===== src/rtl/instr_feeder.sv =====
// Single-clock instruction sequencer: fetches program words from a synchronous ROM and
// drives the processor RUN/DIN/DONE handshake, including the second word of mvi.
module instr_feeder #(
    parameter int          ADDR_W   = 5,
    parameter int          DATA_W   = 9,
    parameter int          PROG_LEN = 32,
    parameter logic [2:0]  OP_MVI   = 3'b001,
    parameter logic [2:0]  OP_HALT  = 3'b111
) (
    input  logic              clk,
    input  logic              reset,
    input  logic              start,
    output logic [ADDR_W-1:0] mem_addr,
    input  logic [DATA_W-1:0] mem_data,
    output logic [DATA_W-1:0] din,
    output logic              run,
    input  logic              done,
    output logic              busy,
    output logic              halted,
    output logic [ADDR_W-1:0] pc,
    output logic [7:0]        instr_count
);

    typedef enum logic [2:0] {
        S_IDLE,
        S_FETCH,
        S_ISSUE,
        S_IMM,
        S_WAIT,
        S_HALT
    } state_t;

    localparam logic [ADDR_W:0] PROG_END = (ADDR_W+1)'(PROG_LEN);

    state_t              state_q, state_d;
    logic [ADDR_W-1:0]   pc_q, pc_d;
    logic [ADDR_W-1:0]   mem_addr_q, mem_addr_d;
    logic [DATA_W-1:0]   din_q, din_d;
    logic [7:0]          instr_count_q, instr_count_d;
    logic                past_end_q, past_end_d;
    logic                busy_q, busy_d;
    logic                halted_q, halted_d;

    logic [ADDR_W:0]     pc_inc1;
    logic [ADDR_W:0]     pc_inc2;
    logic [2:0]          opcode;

    // One extra bit so a carry out of pc also counts as running past the program end.
    assign pc_inc1 = {1'b0, pc_q} + (ADDR_W+1)'(1);
    assign pc_inc2 = {1'b0, pc_q} + (ADDR_W+1)'(2);
    assign opcode  = mem_data[DATA_W-1 -: 3];

    always_comb begin
        state_d       = state_q;
        pc_d          = pc_q;
        mem_addr_d    = mem_addr_q;
        din_d         = din_q;
        instr_count_d = instr_count_q;
        past_end_d    = past_end_q;
        run           = 1'b0;
        din           = din_q;

        case (state_q)
            S_IDLE, S_HALT: begin
                if (start) begin
                    pc_d          = '0;
                    instr_count_d = '0;
                    past_end_d    = 1'b0;
                    state_d       = S_FETCH;
                end
            end
            S_FETCH: begin
                state_d = S_ISSUE;
            end
            S_ISSUE: begin
                din = mem_data;
                if (opcode == OP_HALT) begin
                    state_d = S_HALT;
                end else begin
                    run   = 1'b1;
                    din_d = mem_data;
                    if (instr_count_q != 8'hFF) begin
                        instr_count_d = instr_count_q + 8'd1;
                    end
                    if (opcode == OP_MVI) begin
                        state_d = S_IMM;
                    end else begin
                        pc_d       = pc_inc1[ADDR_W-1:0];
                        past_end_d = (pc_inc1 >= PROG_END);
                        state_d    = S_WAIT;
                    end
                end
            end
            S_IMM: begin
                din        = mem_data;
                din_d      = mem_data;
                pc_d       = pc_inc2[ADDR_W-1:0];
                past_end_d = (pc_inc2 >= PROG_END);
                if (done) begin
                    state_d = past_end_d ? S_HALT : S_FETCH;
                end else begin
                    state_d = S_WAIT;
                end
            end
            S_WAIT: begin
                if (done) begin
                    state_d = past_end_q ? S_HALT : S_FETCH;
                end
            end
            default: begin
                state_d = S_IDLE;
            end
        endcase

        // The ROM address is registered, so it is set up on entry to the state that uses it.
        if (state_d == S_FETCH) begin
            mem_addr_d = pc_d;
        end else if (state_d == S_ISSUE) begin
            mem_addr_d = pc_inc1[ADDR_W-1:0];
        end

        busy_d   = (state_d == S_FETCH) || (state_d == S_ISSUE) ||
                   (state_d == S_IMM)   || (state_d == S_WAIT);
        halted_d = (state_d == S_HALT);
    end

    always_ff @(posedge clk or posedge reset) begin
        if (reset) begin
            state_q       <= S_IDLE;
            pc_q          <= '0;
            mem_addr_q    <= '0;
            din_q         <= '0;
            instr_count_q <= '0;
            past_end_q    <= 1'b0;
            busy_q        <= 1'b0;
            halted_q      <= 1'b0;
        end else begin
            state_q       <= state_d;
            pc_q          <= pc_d;
            mem_addr_q    <= mem_addr_d;
            din_q         <= din_d;
            instr_count_q <= instr_count_d;
            past_end_q    <= past_end_d;
            busy_q        <= busy_d;
            halted_q      <= halted_d;
        end
    end

    assign mem_addr    = mem_addr_q;
    assign pc          = pc_q;
    assign instr_count = instr_count_q;
    assign busy        = busy_q;
    assign halted      = halted_q;

endmodule


===== config.mk =====
export PLATFORM = asap7
export DESIGN_NAME = instr_feeder
export DESIGN_NICKNAME = d
export VERILOG_FILES = /design/src/rtl/instr_feeder.sv
export SDC_FILE = /design/constraint.sdc
export NUM_CORES = 1
export LEC_CHECK = 0
export BUFFER_PORTS_ARGS = -buffer_cell BUFx2_ASAP7_75t_R
export CAP_MARGIN = 25
export CORE_MARGIN = 1.2
export CORE_UTILIZATION = 55
export CORNER = BC
export CTS_CLUSTER_SIZE = 16
export DETAILED_ROUTE_END_ITERATION = 8
export GPL_TIMING_DRIVEN = 0
export PLACE_DENSITY = 0.8
export SLEW_MARGIN = 30
export SYNTH_ARGS = -nofsm -noshare
export SYNTH_HDL_FRONTEND = slang
export SYNTH_SLANG_ARGS = --single-unit

===== constraint.sdc =====
# times in ps, capacitances in fF
create_clock -name clk -period 270 [get_ports clk]
set_input_delay 0 -clock clk [delete_from_list [all_inputs] [get_ports clk]]
set_output_delay 0 -clock clk [all_outputs]
set_load 2 [all_outputs]

==> results.tsv <==
stage	metric	value	unit
worst_hold_path	hold path cells	4	
synthesis	Cells after Synth	231	
synthesis	synthesized cell area	31.45	sq um
sta	Setup TNS	0	ps
synthesis	largest family of logic cells by synthesized area	compound AO/OA/AOI/OAI gates	
detailed_routing	DR vias	2533	
place	Port-buffer cells	42	
global_route	vias in the first global route	2401	
global_route	global route overflow	0	
sta	Setup-failing EPs final	0	
sta	Post-Route Skew	3.445	ps
die	core area	54.72	sq um
synthesis	synth warn	1	
clock_network	clk slew on worst S/H paths	22	ps
clock_network	Worst-Skew Late Latency	39	ps
synthesis	Adder-Cell Fraction of Synth Area	0	
synthesis	register area share after synthesis	0.3978	
global_route	Overall Global Routing Usage	0.08391	
detailed_routing	total wire length	667	microns
synthesis	top post-synthesis cells by area	DFFASRHQNx1 40%, OA21x2 9.1%, NAND2x1 5.8%, AOI21x1 4.5%, OAI21x1 4.1%	
synthesis	asr flop ratio synth	1.000	
sta	max_slew headroom	0.7752	
place	DP Wirelength	485.1	microns
detailed_routing	wire per inst	1.680	microns
sta	Hold Violations, Final	0	
clock_network	# hold bufs at CTS	25	
synthesis	post-synthesis simple-gate area fraction	0.2272	
clock_network	number of clock sinks	33	
detailed_routing	DRC viols	0	
sta	RSZ-0062 raised after global routing	no	
clock_network	setup repair bufs after CTS	0	
run	Max-cap violations	0	
die	full die area	99.22	sq um
clock_network	Num CTS Buffers	5	
synthesis	area leader, netlist	DFFASRHQNx1	
critical_path	Startpoint Class	register	
critical_path	CP max FO	10	
detailed_routing	vias per cell	6.380	
critical_path	Worst R2R Path Depth	7	
critical_path	Arr. time, crit path	250	ps
sta	Worst-Margin Slew	71.94	ps
clock_network	H-tree level count	2	
sta	Min Clock Period, post-route	250.1	ps
detailed_routing	router iterations before antenna repair	4	
die	Die H	9.961	microns
place	GP Congestion	0.5489	
clock_network	CTS tree	done	
layout	final instance area	40.78	sq um
clock_network	CTS Root Cell	BUFx2	
outcome	outcome	finished, final reports clean	
detailed_routing	antenna-violating nets left	0	
detailed_routing	DR iter-0 viols	30	
synthesis	Post-synth top flop	DFFASRHQNx1	
sta	Slew Limit Fails	0	
place	Cells after DPL	359	
die	width of the die	9.961	microns
critical_path	nature of the critical path endpoint	primary output	
synthesis	Synth cell types	38	
sta	fin crit share	0.9265	
layout	Final #Nets	355	
power_and_ir_drop	PwrDens	30140	mW/mm^2
synthesis	xor/xnor share of the synthesized area	0.01530	
place	placed cell area	37.49	sq um
critical_path	Crit path required time	270	ps
layout	ant diodes	0	
synthesis	post-synth top area share	0.3978	
clock_network	CTS Buffer Depth	2	
layout	Final Non-Filler Cells	397	
layout	Filler cells	290	
worst_hold_path	HP Class	in2reg	
critical_path	Crit Path Category	reg2out	
sta	fmax	3998	MHz
global_route	first-pass GRT wire length	1083	microns
die	I/O pin count	43	
layout	area growth from synthesis to final layout	29.67	%
power_and_ir_drop	peak supply drop	5066	uV
synthesis	complex-gate fraction of the synthesized area	0.2805	
die	row cnt	27	
layout	layout cell share with drive strength beyond 1	0.4461	
die	Starting Density	0.5747	
clock_network	post_cts resized	0	
power_and_ir_drop	P_leak	21.31	nW
synthesis	register bit total from synthesis	33	
global_route	largest net degree at the start of global routing	34	
synthesis	Mean Syn Cell Area	0.1361	sq um
## sequential cells by signal (all words and copies together), names as in the netlist
name / count
din_q: 9
instr_count: 8
busy: 1
mem_addr: 5
halted: 1
state_q: 3
pc: 5
past_end_q: 1
## cell type report
type                            count  area [sq um]  area share
Multi-Input combinational cell    157         16.45      0.4033
Sequential cell                    33         12.51      0.3068
Timing Repair Buffer               72         5.453      0.1337
Tap cell                           54         1.575     0.03861
Inverter                           30         1.443     0.03540
Tie cell                           33         1.443     0.03540
Buffer                             10         1.006     0.02467
Clock buffer                        8        0.9040     0.02217
## synth_stat cells, types with 3 or more instances
| master | instances |
|---|---|
| OR3x1 | 10 |
| BUFx4f | 3 |
| AND2x2 | 7 |
| OA21x2 | 28 |
| AO21x2 | 4 |
| NOR2x1 | 7 |
| XNOR2x2 | 3 |
| DFFASRHQNx1 | 33 |
| AND2x4 | 3 |
| AOI21x1 | 12 |
| OR3x2 | 3 |
| INVx1 | 27 |
| OAI21x1 | 11 |
| BUFx2 | 5 |
| AND3x1 | 9 |
| AO21x1 | 14 |
| OA211x2 | 3 |
| AND4x1 | 3 |
| NAND2x1 | 21 |
## worst max-delay path: stages (launching register included)
cell and delay [ps]:
DFFASRHQNx1 70, INVx8 16, NAND2x1 15, BUFx2 30, BUFx2 31, NAND2x1 12, OA21x2 17, BUFx2 15
## routing by layer
metal / wire length [microns] / vias to the layer above / track usage / part of all wire
M3: 352 / 146 / 0.1762 / 0.53
M7: 0 / - / 0 / 0
M6: 0 / 0 / 0 / 0
M4: 61 / 34 / 0.02574 / 0.091
M5: 25 / 0 / 0.02715 / 0.037
M1: - / 979 / - / -
M2: 227 / 1374 / 0.1776 / 0.34
## path summary, 6_finish.rpt
| path | startpoint | to | slack [ps] |
|---|---|---|---|
| max | state_q[1] | din[7] | 20 |
| min reg2reg | past_end_q | past_end_q | 40 |
| min in group asynchronous | reset | instr_count[0] | 3 |
| max reg2reg | state_q[1] | din_q[4] | 49 |
| max in group asynchronous | reset | din_q[3] | 247 |
| min | start | instr_count[7] | 1 |
## layout by cell type (no fill, tap or decap), types with 2 or more instances in the layout
| cell | Yosys | routed |
|---|---|---|
| AND4x1 | 3 | 3 |
| AO32x1 | 2 | 2 |
| OR3x1 | 10 | 10 |
| INVx1 | 27 | 27 |
| OAI21x1 | 11 | 11 |
| NAND2x1 | 21 | 21 |
| BUFx12 | 0 | 2 |
| BUFx4f | 3 | 3 |
| AOI21x1 | 12 | 12 |
| OR5x1 | 2 | 2 |
| INVx2 | 2 | 2 |
| BUFx6f | 2 | 3 |
| AND2x2 | 7 | 7 |
| AND3x1 | 9 | 9 |
| XNOR2x2 | 3 | 3 |
| AO21x2 | 4 | 4 |
| AND2x4 | 3 | 3 |
| OR3x2 | 3 | 3 |
| AO21x1 | 14 | 14 |
| BUFx2 | 5 | 81 |
| OA21x2 | 28 | 28 |
| NOR2x1 | 7 | 7 |
| NOR2x2 | 2 | 2 |
| OR4x1 | 2 | 2 |
| OA211x2 | 3 | 3 |
| DFFASRHQNx1 | 33 | 33 |
| TIEHIx1 | 1 | 33 |
## stage by stage
stage	utilization	hold slack (ps)	power, mW	setup slack (ps)
floorplan	-	4.884	0.9205	65.76
global placement	0.6851	17.37	1.049	54.75
detailed placement	0.6851	17.80	1.057	54.46
CTS	0.7349	0.02649	1.225	22.86
global route	0.7453	0.6186	1.272	9.571
finish	0.7453	1.227	1.229	19.86
## where the power goes
group	leakage, nW	total [mW]	switching, mW	internal, mW
Sequential	3.66	0.311	0.0534	0.258
Clock	0.718	0.143	0.0638	0.0793
Combinational	16.9	0.775	0.397	0.378
## cells by family after synthesis
group,count (synthesis)
xor+xnor,3
simple gates,74
buf+inv,40
compound gates,80
flops,33
other cells,1
Note: power is estimated with default switching activity, not from simulation.
